### src/rtl/traffic_lights_pkg.sv
// ---------------------------------------------------------------------------
// traffic_lights_pkg
// Shared types and helpers for the traffic_lights command path.
//   cmd_type_t : 3-bit command code driven on cmd_type
//   mode_t     : controller mode as tracked by the command master
//   CMD_TYPE_W / CMD_DATA_W : widths of the command code and payload
//   is_set_time()      : code carries a duration payload (SET_GREEN/RED/YELLOW)
//   is_illegal_code()  : code has no meaning to traffic_lights
// ---------------------------------------------------------------------------
package traffic_lights_pkg;

   localparam int CMD_TYPE_W = 3;
   localparam int CMD_DATA_W = 16;

   typedef enum logic [2:0] {
      CMD_ON         = 3'd0,
      CMD_OFF        = 3'd1,
      CMD_UNMANAGED  = 3'd2,
      CMD_SET_GREEN  = 3'd3,
      CMD_SET_RED    = 3'd4,
      CMD_SET_YELLOW = 3'd5,
      CMD_ILLEGAL_6  = 3'd6,
      CMD_ILLEGAL_7  = 3'd7
   } cmd_type_t;

   typedef enum logic [1:0] {
      MODE_OFF       = 2'd0,
      MODE_ON        = 2'd1,
      MODE_UNMANAGED = 2'd2
   } mode_t;

   function automatic logic is_set_time(input cmd_type_t code);
      return (code == CMD_SET_GREEN) || (code == CMD_SET_RED) || (code == CMD_SET_YELLOW);
   endfunction

   function automatic logic is_illegal_code(input cmd_type_t code);
      return (code == CMD_ILLEGAL_6) || (code == CMD_ILLEGAL_7);
   endfunction

endpackage

### src/rtl/traffic_lights_cmd_fifo.sv
// ---------------------------------------------------------------------------
// traffic_lights_cmd_fifo
// Small synchronous FIFO buffering accepted command requests.
//   clk        : clock
//   rst_n      : asynchronous active-low reset (empties the FIFO)
//   push_i     : write wr_data_i (ignored when full)
//   wr_data_i  : entry to store
//   pop_i      : read the oldest entry (ignored when empty)
//   rd_data_o  : registered read data, updated on the edge that pops
//   full_o     : all DEPTH entries in use
//   empty_o    : no entries stored
// DEPTH must be a power of two so the pointers wrap naturally.
// ---------------------------------------------------------------------------
module traffic_lights_cmd_fifo
   import traffic_lights_pkg::*;
#(
   parameter int DEPTH = 4,
   parameter int WIDTH = CMD_TYPE_W + CMD_DATA_W
) (
   input  logic             clk,
   input  logic             rst_n,
   input  logic             push_i,
   input  logic [WIDTH-1:0] wr_data_i,
   input  logic             pop_i,
   output logic [WIDTH-1:0] rd_data_o,
   output logic             full_o,
   output logic             empty_o
);

   localparam int AW = $clog2(DEPTH);
   localparam int CW = AW + 1;

   logic [WIDTH-1:0] mem_q [DEPTH];
   logic [AW-1:0]    wr_ptr_q, wr_ptr_d;
   logic [AW-1:0]    rd_ptr_q, rd_ptr_d;
   logic [CW-1:0]    count_q, count_d;
   logic [WIDTH-1:0] rd_data_q, rd_data_d;
   logic             do_push;
   logic             do_pop;

   assign full_o    = (count_q == CW'(DEPTH));
   assign empty_o   = (count_q == '0);
   assign do_push   = push_i && !full_o;
   assign do_pop    = pop_i && !empty_o;
   assign rd_data_o = rd_data_q;

   // Pointer and occupancy bookkeeping; a push and pop in the same cycle
   // leave the count unchanged.
   always_comb begin
      wr_ptr_d  = wr_ptr_q + AW'(do_push);
      rd_ptr_d  = rd_ptr_q + AW'(do_pop);
      count_d   = count_q + CW'(do_push) - CW'(do_pop);
      rd_data_d = rd_data_q;
      if (do_pop) begin
         rd_data_d = mem_q[rd_ptr_q];
      end
   end

   always_ff @(posedge clk or negedge rst_n) begin
      if (!rst_n) begin
         wr_ptr_q  <= '0;
         rd_ptr_q  <= '0;
         count_q   <= '0;
         rd_data_q <= '0;
      end else begin
         wr_ptr_q  <= wr_ptr_d;
         rd_ptr_q  <= rd_ptr_d;
         count_q   <= count_d;
         rd_data_q <= rd_data_d;
      end
   end

   // Storage array carries no reset; validity is tracked by count_q.
   always_ff @(posedge clk) begin
      if (do_push) begin
         mem_q[wr_ptr_q] <= wr_data_i;
      end
   end

endmodule

### src/rtl/traffic_lights_cmd_master.sv
// ---------------------------------------------------------------------------
// traffic_lights_cmd_master
// Issues commands to traffic_lights. Host requests are validated against a
// shadow copy of the controller mode, queued, and emitted as single-cycle
// cmd_val_o strobes separated by a guaranteed idle gap.
//   clk_0m002    : clock
//   arst_n_i     : asynchronous active-low reset (deassertion synchronised here)
//   req_type_i   : requested command code
//   req_data_i   : request payload (milliseconds for set-time codes)
//   req_val_i    : request valid
//   req_ready_o  : request ready (low when the queue is full or in reset)
//   cmd_type_o   : command code to traffic_lights (holds last issued value)
//   cmd_data_o   : payload to traffic_lights (holds last issued value)
//   cmd_val_o    : one-cycle command strobe
//   mode_o       : shadow mode (0 OFF, 1 ON, 2 UNMANAGED), reflects queued state
//   busy_o       : queue non-empty or issue sequencer active
//   drop_cnt_o   : saturating count of rejected requests
// ---------------------------------------------------------------------------
module traffic_lights_cmd_master
   import traffic_lights_pkg::*;
#(
   parameter int FIFO_DEPTH     = 4,
   parameter int MIN_GAP_CYCLES = 3,
   parameter int DROP_CNT_W     = 8
) (
   input  logic                  clk_0m002,
   input  logic                  arst_n_i,
   input  logic [CMD_TYPE_W-1:0] req_type_i,
   input  logic [CMD_DATA_W-1:0] req_data_i,
   input  logic                  req_val_i,
   output logic                  req_ready_o,
   output logic [CMD_TYPE_W-1:0] cmd_type_o,
   output logic [CMD_DATA_W-1:0] cmd_data_o,
   output logic                  cmd_val_o,
   output logic [1:0]            mode_o,
   output logic                  busy_o,
   output logic [DROP_CNT_W-1:0] drop_cnt_o
);

   localparam int GAP_W    = $clog2(MIN_GAP_CYCLES + 1);
   localparam int ENTRY_W  = CMD_TYPE_W + CMD_DATA_W;

   typedef enum logic [1:0] {
      ST_IDLE  = 2'd0,
      ST_ISSUE = 2'd1,
      ST_GAP   = 2'd2
   } state_t;

   logic [1:0]            rst_sync_q, rst_sync_d;
   logic                  rst_n;

   state_t                state_q, state_d;
   logic [GAP_W-1:0]      gap_q, gap_d;
   logic                  cmd_val_q, cmd_val_d;
   logic [CMD_TYPE_W-1:0] cmd_type_q, cmd_type_d;
   logic [CMD_DATA_W-1:0] cmd_data_q, cmd_data_d;
   mode_t                 mode_q, mode_d;
   logic [DROP_CNT_W-1:0] drop_q, drop_d;
   logic                  busy_q, busy_d;

   cmd_type_t             req_code;
   logic                  accept;
   logic                  req_reject;
   logic                  fifo_push;
   logic                  fifo_pop;
   logic                  fifo_full;
   logic                  fifo_empty;
   logic [ENTRY_W-1:0]    fifo_rd_data;

   // Reset assertion reaches every flop immediately through the async clear;
   // release is delayed by two clock edges so all state leaves reset together.
   assign rst_sync_d = {rst_sync_q[0], 1'b1};
   assign rst_n      = rst_sync_q[1];

   always_ff @(posedge clk_0m002 or negedge arst_n_i) begin
      if (!arst_n_i) begin
         rst_sync_q <= 2'b00;
      end else begin
         rst_sync_q <= rst_sync_d;
      end
   end

   // Ready is held low while the block is in reset so that no request is
   // handshaken and then silently lost.
   assign req_ready_o = rst_n && !fifo_full;
   assign accept      = req_val_i && req_ready_o;
   assign req_code    = cmd_type_t'(req_type_i);

   // Validation uses the shadow mode as left by all earlier accepted
   // requests, so checks follow acceptance order rather than issue order.
   always_comb begin
      req_reject = is_illegal_code(req_code) ||
                   (is_set_time(req_code) &&
                    ((mode_q != MODE_UNMANAGED) || (req_data_i == '0)));
      fifo_push  = accept && !req_reject;

      mode_d = mode_q;
      if (fifo_push) begin
         case (req_code)
            CMD_ON:        mode_d = MODE_ON;
            CMD_OFF:       mode_d = MODE_OFF;
            CMD_UNMANAGED: mode_d = MODE_UNMANAGED;
            default:       mode_d = mode_q;
         endcase
      end

      drop_d = drop_q;
      if (accept && req_reject && (drop_q != '1)) begin
         drop_d = drop_q + DROP_CNT_W'(1);
      end
   end

   traffic_lights_cmd_fifo #(
      .DEPTH (FIFO_DEPTH),
      .WIDTH (ENTRY_W)
   ) u_fifo (
      .clk       (clk_0m002),
      .rst_n     (rst_n),
      .push_i    (fifo_push),
      .wr_data_i ({req_type_i, req_data_i}),
      .pop_i     (fifo_pop),
      .rd_data_o (fifo_rd_data),
      .full_o    (fifo_full),
      .empty_o   (fifo_empty)
   );

   // Issue sequencer. IDLE pops (FIFO read data is registered on that edge),
   // ISSUE loads the command registers and the strobe, GAP counts down the
   // idle spacing. The strobe is registered, so it is visible during the
   // first GAP cycle; together with IDLE and ISSUE this gives
   // MIN_GAP_CYCLES + 1 low cycles between back-to-back strobes.
   always_comb begin
      state_d    = state_q;
      gap_d      = gap_q;
      cmd_val_d  = 1'b0;
      cmd_type_d = cmd_type_q;
      cmd_data_d = cmd_data_q;
      fifo_pop   = 1'b0;
      busy_d     = !fifo_empty || (state_q != ST_IDLE);

      case (state_q)
         ST_IDLE: begin
            if (!fifo_empty) begin
               fifo_pop = 1'b1;
               state_d  = ST_ISSUE;
            end
         end
         ST_ISSUE: begin
            cmd_val_d  = 1'b1;
            cmd_type_d = fifo_rd_data[ENTRY_W-1:CMD_DATA_W];
            cmd_data_d = fifo_rd_data[CMD_DATA_W-1:0];
            gap_d      = GAP_W'(MIN_GAP_CYCLES);
            state_d    = ST_GAP;
         end
         ST_GAP: begin
            if (gap_q <= GAP_W'(1)) begin
               gap_d   = '0;
               state_d = ST_IDLE;
            end else begin
               gap_d = gap_q - GAP_W'(1);
            end
         end
         default: begin
            gap_d   = '0;
            state_d = ST_IDLE;
         end
      endcase
   end

   always_ff @(posedge clk_0m002 or negedge rst_n) begin
      if (!rst_n) begin
         state_q    <= ST_IDLE;
         gap_q      <= '0;
         cmd_val_q  <= 1'b0;
         cmd_type_q <= '0;
         cmd_data_q <= '0;
         mode_q     <= MODE_OFF;
         drop_q     <= '0;
         busy_q     <= 1'b0;
      end else begin
         state_q    <= state_d;
         gap_q      <= gap_d;
         cmd_val_q  <= cmd_val_d;
         cmd_type_q <= cmd_type_d;
         cmd_data_q <= cmd_data_d;
         mode_q     <= mode_d;
         drop_q     <= drop_d;
         busy_q     <= busy_d;
      end
   end

   assign cmd_val_o  = cmd_val_q;
   assign cmd_type_o = cmd_type_q;
   assign cmd_data_o = cmd_data_q;
   assign mode_o     = mode_q;
   assign busy_o     = busy_q;
   assign drop_cnt_o = drop_q;

endmodule

### config.mk
export PLATFORM = asap7
export DESIGN_NAME = traffic_lights_cmd_master
export DESIGN_NICKNAME = d
export VERILOG_FILES = /design/src/rtl/traffic_lights_pkg.sv /design/src/rtl/traffic_lights_cmd_fifo.sv /design/src/rtl/traffic_lights_cmd_master.sv
export SDC_FILE = /design/constraint.sdc
export NUM_CORES = 1
export LEC_CHECK = 0
export BUFFER_PORTS_ARGS = -buffer_cell BUFx2_ASAP7_75t_R
export CAP_MARGIN = 20
export CORE_MARGIN = 1.2
export CORE_UTILIZATION = 40
export CORNER = BC
export DETAILED_ROUTE_END_ITERATION = 10
export PLACE_DENSITY = 0.69
export SYNTH_ARGS = -nofsm -noshare
export SYNTH_HDL_FRONTEND = slang
export SYNTH_SLANG_ARGS = --single-unit
### constraint.sdc
# times in ps, capacitances in fF
create_clock -name clk_0m002 -period 710 [get_ports clk_0m002]
set_clock_uncertainty 15 [all_clocks]
set_input_delay 177.5 -clock clk_0m002 [delete_from_list [all_inputs] [get_ports clk_0m002]]
set_output_delay 177.5 -clock clk_0m002 [all_outputs]
set_load 0.5 [all_outputs]
# Yosys cells after proc, flatten, opt, wreduce, memory -nomap -nowiden
# Memories as Yosys holds them, arrays and structs flattened. A register that Yosys moved wholly into a read port is not among the register bits.
# Index checks and enable logic that the tools add are counted.
# Widths: inputs -> output; s select.
[word_totals]
n_memories = 1
register_bits = 44
elab_cells = 71
output_inout_bits = 32
mem_bits_rw = 76
inputBits = 22
[memory_table]
columns = ["name", "depth", "width", "rd", "rd_clocked_by_memory_dff", "write_ports", "line", "rtl"]
rows = [
  ["u_fifo.mem_q", 4, 19, 1, 1, 1, "traffic_lights_cmd_fifo.sv:33", "logic [WIDTH-1:0] mem_q [DEPTH];"],
]
[classes]
addsub = 6
n_lt_le_gt_ge = 1
n_reduce_logical = 26
n_mux = 11
n_eq_ne = 14
[ops]
columns = ["op", "n"]
rows = [
  ["$pmux 2 s3", 3],
  ["$logic_not 16->1", 1],
  ["$eq 3x3->1 const B", 5],
  ["$add 8x1->8 const B", 1],
  ["$logic_and 1x1->1", 8],
  ["$ne 8x8->1 const B", 1],
  ["$eq 3x2->1 const B", 2],
  ["$logic_not 3->1", 2],
  ["$logic_or 1x1->1", 6],
  ["$mux 2", 3],
  ["$ne 2x2->1 const B", 3],
  ["$mux 1", 5],
  ["$add 2x1->2", 2],
  ["$logic_not 1->1", 4],
  ["$reduce_and 2->1", 2],
  ["$add 3x1->3", 1],
  ["$eq 3x1->1 const B", 1],
  ["$reduce_bool 3->1", 1],
  ["$sub 3x1->3", 1],
  ["$eq 2x1->1 const B", 1],
  ["$eq 2x2->1 const B", 1],
  ["$le 2x1->1 const B", 1],
  ["$logic_not 2->1", 1],
  ["$reduce_bool 2->1", 1],
  ["$sub 2x1->2 const B", 1],
]

# Longest topological paths before layout
# Gate-level depths: netlist of the first run.
[depth]
depth_word = 10
depth_mapped = 11
mapped_depth_nobuf = 8

# Cells and area by module
# A second synthesis of the first run with hierarchy kept.
[hier_totals]
cells_unflattened = 694
area_unflattened_um2 = 92.991
[by_module_without_submodules]
columns = ["module", "n_inst", "cells_each", "seq_area_each_um2", "area_per_inst_um2"]
rows = [
  ["traffic_lights_cmd_fifo", 1, 521, 32.018, 67.914],
  ["traffic_lights_cmd_master", 1, 173, 14.026, 25.078],
]

# Least setup slack after synthesis of the first run
# No wires, ideal clock.
[synth_timing]
path_kind = "input to register"
start = "input req_data_i[5]"
end = "register u_fifo.count_q[2]"
setup_time_ps = 14.7
slack_ps = 293.1
path_buffers = 2
stages = 10
required_time_ps = 680.3
arrival_time_ps = 387.2
path_cell_list = "OR4x1 OR5x1 OAI21x1 BUFx3 NAND2x1 BUFx3 AND3x1 FAx1 XNOR2x2 XNOR2x2"
[synth_via]
elab_chain_len = 9
[synth_lines]
columns = ["item", "line", "rtl"]
rows = [
  ["from (decl)", "traffic_lights_cmd_master.sv:29", "input logic [CMD_DATA_W-1:0] req_data_i,"],
  ["$logic_not 16->1", "traffic_lights_cmd_master.sv:94", "((mode_q != MODE_UNMANAGED) || (req_data_i == '0)));"],
  ["$logic_or 1x1->1", "traffic_lights_cmd_master.sv:94", ""],
  ["$logic_and 1x1->1", "traffic_lights_cmd_master.sv:93", "(is_set_time(req_code) &&"],
  ["$logic_or 1x1->1", "traffic_lights_cmd_master.sv:92", "req_reject = is_illegal_code(req_code) ||"],
  ["$logic_not 1->1", "traffic_lights_cmd_master.sv:95", "fifo_push = accept && !req_reject;"],
  ["$logic_and 1x1->1", "traffic_lights_cmd_master.sv:95", ""],
  ["$logic_and 1x1->1", "traffic_lights_cmd_fifo.sv:43", "assign do_push = push_i && !full_o;"],
  ["$add 3x1->3", "traffic_lights_cmd_fifo.sv:52", "count_d = count_q + CW'(do_push) - CW'(do_pop);"],
  ["$sub 3x1->3", "traffic_lights_cmd_fifo.sv:52", ""],
  ["net u_fifo.count_d[2]", "traffic_lights_cmd_fifo.sv:36", "logic [CW-1:0] count_q, count_d;"],
  ["to (signal assigned)", "traffic_lights_cmd_fifo.sv:68", "count_q <= count_d;"],
  ["to (decl)", "traffic_lights_cmd_fifo.sv:36", ""],
]
# The timed path passes the listed nets, and every way through them passes these cells.
# A chain may end at the register's enable or synchronous reset.

# Worst setup path in the final report of the first run
[layout_timing]
start = "register rst_sync_q[1]"
end = "output req_ready_o"
[layout_via]
elab_chain_len = 1
[layout_lines]
columns = ["item", "line", "rtl"]
rows = [
  ["from (decl)", "traffic_lights_cmd_master.sv:49", "logic [1:0] rst_sync_q, rst_sync_d;"],
  ["from (signal assigned)", "traffic_lights_cmd_master.sv:79", "rst_sync_q <= rst_sync_d;"],
  ["$logic_and 1x1->1", "traffic_lights_cmd_master.sv:85", "assign req_ready_o = rst_n && !fifo_full;"],
  ["to (decl)", "traffic_lights_cmd_master.sv:31", "output logic req_ready_o,"],
]
# No other way between the ends.

==> results.yml, run 1 <==
status:
  status: "finished, final reports clean"
place:
  routabilityCongestion: 0.532
  io_buffers: 53
  place_area_sq_um: 101
  dp_hpwl_um: 1170
  dp_slack_ps: 236
  placedCellCount: 880
die:
  die_h_um: 17.9
  dieArea_sq_um: 320
  rows: 56
  die_w_um: 17.9
  io_pins: 54
  start_util_pct: 41.1
  core_area_sq_um: 234
cells_and_area:
  fin_cells: 912
  syn_to_final_growth_pct: 12.0
  final_area_sq_um: 107
  fillers: 1180
  n_antenna_cell: 0
  layout.nets: 810
  drive_above_1_share_pct: 30.6
critical_path:
  r2r_end: "u_fifo.count_q[2]$_DFF_PN0_"
  rrSetupSlack_ps: 306
  crit_arrival_ps: 228
  timing.rr.start: "u_fifo.count_q[0]$_DFF_PN0_"
  critPathLaunch: "rst_sync_q[1]$_DFF_PN0_"
  end_kind: "primary output"
  crit_required_ps: 518
  worstPathMaxFanout: 63
  reg2reg_depth: 8
  endpoint: "req_ready_o"
  crit_path_start_kind: "flip-flop"
  criticalPathCategory: "flip-flop to primary output"
route:
  drt_wl_total_um: 1840
  first_pass_iters: 3
  wl_per_cell_um: 2.01
  ant_nets: 0
  via_per_inst: 6.91
  via_count: 6304
  first_iter_violations: 114
  drc: 0
synthesis:
  async_flop_share_pct: 45.3
  synth_area_sq_um: 96.0
  yosysWarnings: 1
  yosysMostFrequentCell: "INVx1"
  synthFlopType: "DFFHQNx1"
  ys_seq_elements: 139
  synth_common_cells: "118 x INVx1, 76 x DFFHQNx1, 63 x DFFASRHQNx1"
  synth_area_leaders: "DFFASRHQNx1 25%, DFFHQNx1 23%, OA21x2 6.6%, INVx1 5.4%, OA211x2 5.2%"
  synth_cell_types: 35
  synth_top_area_share_pct: 24.9
  synth_top_area_cell: "DFFASRHQNx1"
  syn_inst: 702
  synth.yosys.seq_area_share_pct: 48.0
  syn_area_per_cell_sq_um: 0.137
sta:
  max_freq_mhz: 2380
  fin_setup_tns_ps: 0
  max_slew_margin_pct: 43.4
  setup_viol: 0
  worst_pin_slew_ps: 181
  period_share_pct: 59.2
  fin_crit_ps: 420
  setup_ws_ps: 290
  final_max_slew_viol_count: 0
  hold_viol: 0
  rsz0062_at_grt: "false"
cts:
  cts_sinks: 139
  cts-root-buf: "BUFx4"
  clkTransAtPathRegs_ps: 12
  cts_buffers: 17
  ctsResizeCount: 0
  clockBufferDepth: 2
  clk_latency_ps: 63
  hold_buffers: 0
  cts_setup_buffers: 0
  ctsHtreeMaxLevel: 4
  tritoncts: "done"
pwr:
  switching_share_pct: 31.8
  power-per-cell-area_nw_per_um2: 15100
  p_leak_nw: 60.6
  p_sw_mw: 0.518
  seqPwrFrac_pct: 39.3
  internal_power_mw: 1.11
  p_clk_share_pct: 21.4
  p_comb_share_pct: 39.2
  ir_drop_mv: 4.04
  power_mw: 1.63
run:
  cap_violations: 0
global_routing:
  grt_use_total_pct: 7.10
  grt_max_degree: 64
  grt_pass1_vias: 5700
  overflow: 0
  grt_first_pass_wirelength_um: 2910
hold_path:
  holdPathStages: 1
  hp-class: "flip-flop to flip-flop"
## power groups by stage
stage / Sequential (mW) / Combinational [mW] / Clock (mW)
2_1_floorplan: 0.620 / 0.599 / 0
3_3_place_gp: 0.648 / 0.635 / 0
3_5_place_dp: 0.649 / 0.639 / 0
4_1_cts: 0.641 / 0.641 / 0.351
5_1_grt: 0.649 / 0.673 / 0.361
6_report: 0.640 / 0.638 / 0.349
## through the flow
step	util, %	hold slack, ps
4_1_cts	46.0	16.7
3_5_place_dp	43.4	16.5
6_report	46.0	16.5
3_3_place_gp	43.4	16.2
5_1_grt	46.0	18.7
2_1_floorplan	-	15.8
## critical path, cell delays in order, from the launching register on
cell,delay (ps)
DFFASRHQNx1,42
INVx2,7
BUFx3,49
OA21x2,31
BUFx2,14
## final cells by class
type,instances,area [sq um],area share [%]
Clock inverter,8,0.714,0.665
Tap cell,112,3.27,3.04
Timing Repair Buffer,55,4.04,3.76
Inverter,120,5.28,4.91
Tie cell,64,2.80,2.60
Clock buffer,24,5.35,4.98
Sequential cell,139,46.0,42.8
Multi-Input combinational cell,390,40.0,37.2
## kinds of logic after synthesis
logic type / count (synthesis) / synth area share [%]
buffers and inverters: 172 / 10.3
adders and majority gates: 1 / 0.213
and+or+nand+nor: 182 / 17.0
DFF: 139 / 48.0
other: 1 / 0.0456
AOI/OAI and AO/OA: 194 / 22.2
xor gates and xnor gates: 13 / 2.17
## metal layers
metal | wire length, um | track usage (%)
M7 | 0 | 0
M6 | 0 | 0
M5 | 46 | 1.92
M4 | 177 | 2.35
M3 | 846 | 13.1
M2 | 765 | 17.6
## layout by cell type, fill, tap and decap left out, types with 3 or more instances in the layout
| cell | n |
|---|---|
| AND2x2 | 24 |
| AND3x1 | 28 |
| AND4x1 | 5 |
| AND5x1 | 3 |
| AO21x1 | 26 |
| AO22x1 | 8 |
| AO22x2 | 9 |
| AO32x1 | 19 |
| AOI21x1 | 22 |
| BUFx10 | 16 |
| BUFx12 | 4 |
| BUFx2 | 53 |
| DFFASRHQNx1 | 63 |
| DFFHQNx1 | 76 |
| INVx1 | 118 |
| INVx4 | 4 |
| NAND2x1 | 47 |
| NOR2x1 | 22 |
| OA211x2 | 43 |
| OA21x2 | 62 |
| OAI21x1 | 3 |
| OR3x1 | 43 |
| OR4x1 | 4 |
| OR5x1 | 3 |
| TIEHIx1 | 64 |
| XNOR2x2 | 12 |
## worst min path at each step
stage,from,endpoint
after floorplan,rst_sync_q[0]$_DFF_PN0_,rst_sync_q[1]$_DFF_PN0_
after global placement,rst_sync_q[0]$_DFF_PN0_,rst_sync_q[1]$_DFF_PN0_
after detailed placement,rst_sync_q[0]$_DFF_PN0_,rst_sync_q[1]$_DFF_PN0_
after CTS,rst_sync_q[0]$_DFF_PN0_,rst_sync_q[1]$_DFF_PN0_
after global routing,rst_sync_q[0]$_DFF_PN0_,rst_sync_q[1]$_DFF_PN0_
final,rst_sync_q[0]$_DFF_PN0_,rst_sync_q[1]$_DFF_PN0_
## sequential cells by signal, summed over array words and instances, names as in the netlist, 3 cells and up
register / count
cmd_type_o: 3
u_fifo.count_q: 3
u_fifo.mem_q: 76
drop_cnt_o: 8
u_fifo.rd_data_o: 19
cmd_data_o: 16
(Power assumes the default switching activity.)
==> run 2: changes to the inputs <==
ABC_AREA = 1   (was default)
clock period = 388 ps   (was 710 ps; I/O delays follow)
==> run 2 against run 1 <==
  * Non-clock buffer count up 22
  * Sequential share of layout area shrank 5.8 points
  * Final cell count up 14%
  * Worst setup slack worse by 190 ps
  * Global-route usage decreased by 0.68 points
  * Synthesized cell count rose by 17%
  * Cell area up 16%
  * Highest routed layer unchanged
==> results.yml, run 2 <==
synthesis:
  syn_area_per_cell_sq_um: 0.138
  yosysMostFrequentCell: "INVx1"
  synth_common_cells: "138 x INVx1, 115 x OAI21x1, 86 x OA21x2"
  synth_area_leaders: "DFFASRHQNx1 21%, DFFHQNx1 20%, OAI21x1 12%, NAND3x1 9.8%, OA21x2 7.8%"
  syn_inst: 822
  ys_seq_elements: 139
  synthFlopType: "DFFHQNx1"
  synth.yosys.seq_area_share_pct: 40.7
  synth_top_area_cell: "DFFASRHQNx1"
  synth_cell_types: 27
  synth_area_sq_um: 113
  synth_top_area_share_pct: 21.1
  yosysWarnings: 1
  async_flop_share_pct: 45.3
cells_and_area:
  area.sequential_sq_um: 46.0
  n_antenna_cell: 0
  layout.nets: 932
  largest_register_ffs: 76
  largest-register: "u_fifo.mem_q"
  drive_above_1_share_pct: 25.9
  final_cell_mix: "137 x INVx1, 115 x OAI21x1, 86 x OA21x2"
  fin_cells: 1044
  fillers: 1385
  syn_to_final_growth_pct: 9.98
  final_common_cell: "INVx1"
  multi_input_area_sq_um: 54.6
die:
  start_util_pct: 41.0
  core_area_sq_um: 276
  rows: 61
  io_pins: 54
  dieArea_sq_um: 369
  die_h_um: 19.2
  die_w_um: 19.2
cts:
  hold_buffers: 0
  tritoncts: "done"
  clockBufferDepth: 2
  ctsHtreeMaxLevel: 4
  cts_setup_buffers: 0
  clkTransAtPathRegs_ps: 11
  cts_buffers: 17
  clk_latency_ps: 63
  cts-root-buf: "BUFx4"
  cts_sinks: 139
  ctsResizeCount: 0
critical_path:
  timing.rr.start: "u_fifo.count_q[1]$_DFF_PN0_"
  end_kind: "primary output"
  crit_buf_inv: 2
  crit_path_start_kind: "flip-flop"
  cpMaxStageDelayCell: "DFFASRHQNx1"
  worst-path-stages: 4
  reg2reg_depth: 8
  worstPathMaxFanout: 3
  criticalPathCategory: "flip-flop to primary output"
  rrSetupSlack_ps: 106
  crit_arrival_ps: 174
  r2r_end: "u_fifo.count_q[2]$_DFF_PN0_"
  critical_path.max_stage_delay_ps: 54
  crit_chain: "NAND2x1 > OAI21x1 > INVx2 > BUFx2"
  crit_required_ps: 276
  critical_path.top_delay_family: "flip-flops"
sta:
  setup_viol: 0
  period_share_pct: 73.7
  worst_pin_slew_ps: 254
  fin_crit_ps: 286
  hold_viol: 0
  final_max_slew_viol_count: 0
  max_freq_mhz: 3500
  max_slew_margin_pct: 20.7
  rsz0062_at_grt: "false"
  fin_setup_tns_ps: 0
pwr:
  power-per-cell-area_nw_per_um2: 23700
  ir_drop_mv: 9.10
  p_leak_nw: 67.1
global_routing:
  grt_pass1_vias: 6002
  grt_use_total_pct: 6.42
  grt_max_degree: 77
  grt_first_pass_wirelength_um: 3030
  overflow: 0
route:
  dr_wl_m3_um: 861
  first_pass_iters: 4
  wl_per_cell_um: 1.79
  wirelength_m2_um: 820
  drc: 0
  ant_nets: 0
  first_iter_violations: 94
  dr_wl_m4_um: 121
  via_count: 6659
  drt_wl_total_um: 1860
  via_per_inst: 6.38
place:
  io_buffers: 53
  dp_hpwl_um: 1280
  routabilityCongestion: 0.522
  placedCellCount: 1012
run:
  cap_violations: 0
hold_path:
  hp-class: "primary input to asynchronous set/reset pin"
status:
  status: "finished, final reports clean"
[run 2: changes by cell type in the layout (fill, tap and decap cells not counted), sizes merged, moves of 24 or more]
| cell | change |
|---|---|
| OA211 | -43 |
| NAND3 | +79 |
| AND3 | -24 |
| NAND2 | +43 |
| OA21 | +24 |
| OR3 | -43 |
| OAI21 | +112 |
[run 2: stage by stage]
step                util (%)  setup slack (ps)  cell area (sq um)  power, mW  hold slack, ps
finish                  45.1               102                124       2.94            11.3
global route            45.1              94.0                124       3.05            8.10
detailed placement      43.3              56.2                120       2.44            16.8
CTS                     45.1               100                124       2.96            9.99
floorplan                  -              88.0                116       2.31            15.8
global placement        43.3              60.2                120       2.43            16.3
[run 2: kinds of logic (layout without fill, tap and decap cells)]
family	count (synthesis)	in the layout	share of synthesized area, %
and+or+nand+nor	217	217	23.7
other	1	64	0.0387
adders and majority gates	1	1	0.181
AOI/OAI and AO/OA	237	237	22.5
DFF	139	139	40.7
xor gates and xnor gates	14	14	1.99
buffers and inverters	213	250	10.9
[run 2: power breakdown]
group	internal, mW	leakage (nW)	total (mW)	switching, mW
logic	0.567	43.7	1.41	0.841
registers	0.905	19.1	1.01	0.105
clock network	0.298	4.34	0.525	0.227
[run 2: final cells by class]
class / count / area share (%)
sequential: 139 / 37.0
tie: 64 / 2.25
multi-input combinational: 469 / 43.9
clock inverter: 10 / 0.657
inverter: 141 / 5.02
clock buffer: 22 / 3.24
tap: 122 / 2.86
timing repair buffer: 77 / 5.03
[run 2: worst max-delay path by stage]
stage	startpoint	to	slack (ps)
2_1_floorplan	rst_sync_q[1]$_DFF_PN0_	u_fifo.count_q[2]$_DFF_PN0_	88
3_3_place_gp	req_data_i[14]	u_fifo.mem_q[1][2]$_DFFE_PP_	60
3_5_place_dp	req_data_i[14]	u_fifo.mem_q[1][2]$_DFFE_PP_	56
4_1_cts	u_fifo.count_q[1]$_DFF_PN0_	req_ready_o	100
5_1_grt	u_fifo.count_q[1]$_DFF_PN0_	req_ready_o	94
6_report	u_fifo.count_q[1]$_DFF_PN0_	req_ready_o	102
[run 2: layer usage]
layer	share of wire [%]	track usage [%]
M4	6.5	1.77
M2	44	15.9
M5	3.2	2.04
M3	46	11.9
M7	0	0
M6	0	0
==> run 3: changes to the inputs <==
ABC_AREA = 0   (was 1)
PLACE_DENSITY = 0.71   (was 0.69)
clock period = 240 ps   (was 388 ps; I/O delays follow)
==> run 3 against run 2 <==
  * Die area fell by 13%
  * Utilization rose by 3.4 points
  * Non-clock buffer count rose by 40
  * Worst setup slack got worse by 100 ps
  * First-iteration DRC count rose by 22%
  * Routed wire length fell by 2.9%
  * Cell area fell by 9.0%
  * Global-route usage rose by 0.55 points
  * Clock-buffer cell count fell by 1
  * Critical path type unchanged
  * Critical endpoint unchanged
  * Largest cell class is now sequential cells
==> results.yml, run 3 (synthesis gave the netlist of run 1 again) <==
status:
  status: "finished, final reports clean"
cells_and_area:
  layout.nets: 872
  fillers: 1177
  n_antenna_cell: 0
  final_cell_mix: "118 x INVx1, 76 x DFFHQNx1, 64 x TIEHIx1"
  drive_above_1_share_pct: 35.8
  largest_register_ffs: 76
  largest-register: "u_fifo.mem_q"
  final_common_cell: "INVx1"
  final_area_sq_um: 113
  syn_to_final_growth_pct: 17.9
sta:
  max_slew_margin_pct: 46.1
  max_freq_mhz: 4180
  setup_ws_ps: 0.562
  hold_viol: 0
  worst_pin_slew_ps: 173
  final_max_slew_viol_count: 0
  holdWs_ps: 5.00
  setup_viol: 0
  fin_crit_ps: 239
  period_share_pct: 99.8
  rsz0062_at_grt: "true"
route:
  via_count: 6524
  first_iter_violations: 115
  drt_wl_total_um: 1810
  ant_nets: 0
  dr_wl_m4_um: 170
  wl_per_cell_um: 1.86
  dr_wl_m3_um: 849
  first_pass_iters: 4
  drc: 0
  via_per_inst: 6.70
  wirelength_m2_um: 753
critical_path:
  crit_buf_inv: 2
  crit_required_ps: 165
  crit_chain: "BUFx3 > NAND2x2 > OA21x2 > BUFx3"
  path_common_cell: "BUFx3"
  critical_path.max_stage_delay_ps: 43
  critical_path.top_delay_family: "flip-flops"
  worstPathMaxFanout: 2
  crit_arrival_ps: 164
  cpMaxStageDelayCell: "DFFASRHQNx1"
  crit_path_start_kind: "flip-flop"
  criticalPathCategory: "flip-flop to primary output"
  end_kind: "primary output"
global_routing:
  overflow: 0
  grt_use_total_pct: 6.97
  grt_max_degree: 62
  grt_pass1_vias: 5857
  grt_first_pass_wirelength_um: 2910
hold_path:
  hp-class: "primary input to asynchronous set/reset pin"
cts:
  cts-root-buf: "BUFx4"
  ctsHtreeMaxLevel: 4
  tritoncts: "done"
  clockBufferDepth: 2
  clkTransAtPathRegs_ps: 12
  cts_buffers: 17
  clk_latency_ps: 65
  cts_sinks: 139
pwr:
  p_leak_nw: 66.7
  power_mw: 4.79
  ir_drop_mv: 13.2
  power-per-cell-area_nw_per_um2: 42300
place:
  routabilityCongestion: 0.553
  dp_slack_ps: -42.5
  io_buffers: 53
  dp_hpwl_um: 1270
  place_area_sq_um: 107
die:
  io_pins: 54
  start_util_pct: 41.1
  core_area_sq_um: 234
  dieArea_sq_um: 320
  die_h_um: 17.9
  die_w_um: 17.9
  rows: 56
run:
  cap_violations: 0
## run 3: changes by cell type in the layout (fill, tap and decap cells not counted), sizes merged, moves of 24 or more
cell | previous run | this run
BUF | 99 | 138
OA211 | 0 | 43
AND3 | 4 | 28
OA21 | 86 | 62
NAND3 | 79 | 0
OAI21 | 115 | 3
OR3 | 0 | 43
NAND2 | 90 | 47
## run 3: final cells by class
type | count | area, sq um | share of cell area, %
Clock buffer | 21 | 4.29 | 3.79
Timing Repair Buffer | 117 | 10.4 | 9.16
Multi-Input combinational cell | 390 | 40.1 | 35.4
Inverter | 120 | 5.34 | 4.71
Sequential cell | 139 | 46.0 | 40.7
Tap cell | 112 | 3.27 | 2.89
Tie cell | 64 | 2.80 | 2.47
Clock inverter | 11 | 0.977 | 0.863
## run 3: report_power, final
part / switching [mW] / internal, mW / leakage, nW / total [mW]
combinational: 0.937 / 1.12 / 42.4 / 2.06
clock: 0.381 / 0.530 / 4.82 / 0.911
sequential: 0.238 / 1.58 / 19.5 / 1.82
total: 1.56 / 3.23 / 66.7 / 4.79
## run 3: worst register-to-register path, stage delays in order (launching register included)
cell and delay (ps):
DFFASRHQNx1 43, AND3x1 18, OR3x1 24, INVx1 13, AO21x1 21, AND3x1 23, FAx1 16, XNOR2x2 24
XNOR2x2 20
## run 3: layer usage
layer,up-vias,part of all wire (%),GRT usage [%]
M5,0,2.0,1.60
M7,-,0,0
M4,46,9.4,1.98
M1,2572,-,-
M2,3550,42,17.2
M3,356,47,13.3
M6,0,0,0
## run 3: path summary, 6_finish.rpt
check / start / endpoint / slack [ps] / depth (start not counted)
worst max-delay path: u_fifo.count_q[0]$_DFF_PN0_ / req_ready_o / 0.6 / 4
worst min-delay path: arst_n_i / rst_sync_q[1]$_DFF_PN0_ / 5 / 4
worst max register to register: u_fifo.count_q[2]$_DFF_PN0_ / u_fifo.count_q[2]$_DFF_PN0_ / 11 / 8
worst min register to register: rst_sync_q[0]$_DFF_PN0_ / rst_sync_q[1]$_DFF_PN0_ / 16 / 1
max in group asynchronous: rst_sync_q[1]$_DFF_PN0_ / cmd_data_o[10]$_DFFE_PN0P_ / 96 / 2
min in group clk_0m002: req_type_i[0] / mode_o[0]$_DFFE_PN0P_ / 7 / 3
## run 3: metrics by stage
step | util [%] | std cells | TNS [ps]
2_1_floorplan | - | 765 | -206
3_3_place_gp | 46.0 | 936 | -2101
3_5_place_dp | 46.0 | 936 | -2103
4_1_cts | 48.5 | 974 | -0.175
5_1_grt | 48.5 | 974 | -3.98
6_report | 48.5 | 974 | 0
## run 3: what timing repair did
item | in CTS | in global routing
setup buffers | 3 | 0
endpoints found under the hold margin | 2 | 0
pin swaps | 2 | 1
endpoints found under the setup margin | 1 | 1
resized for setup | 2 | 0
hold buffers | 3 | 0
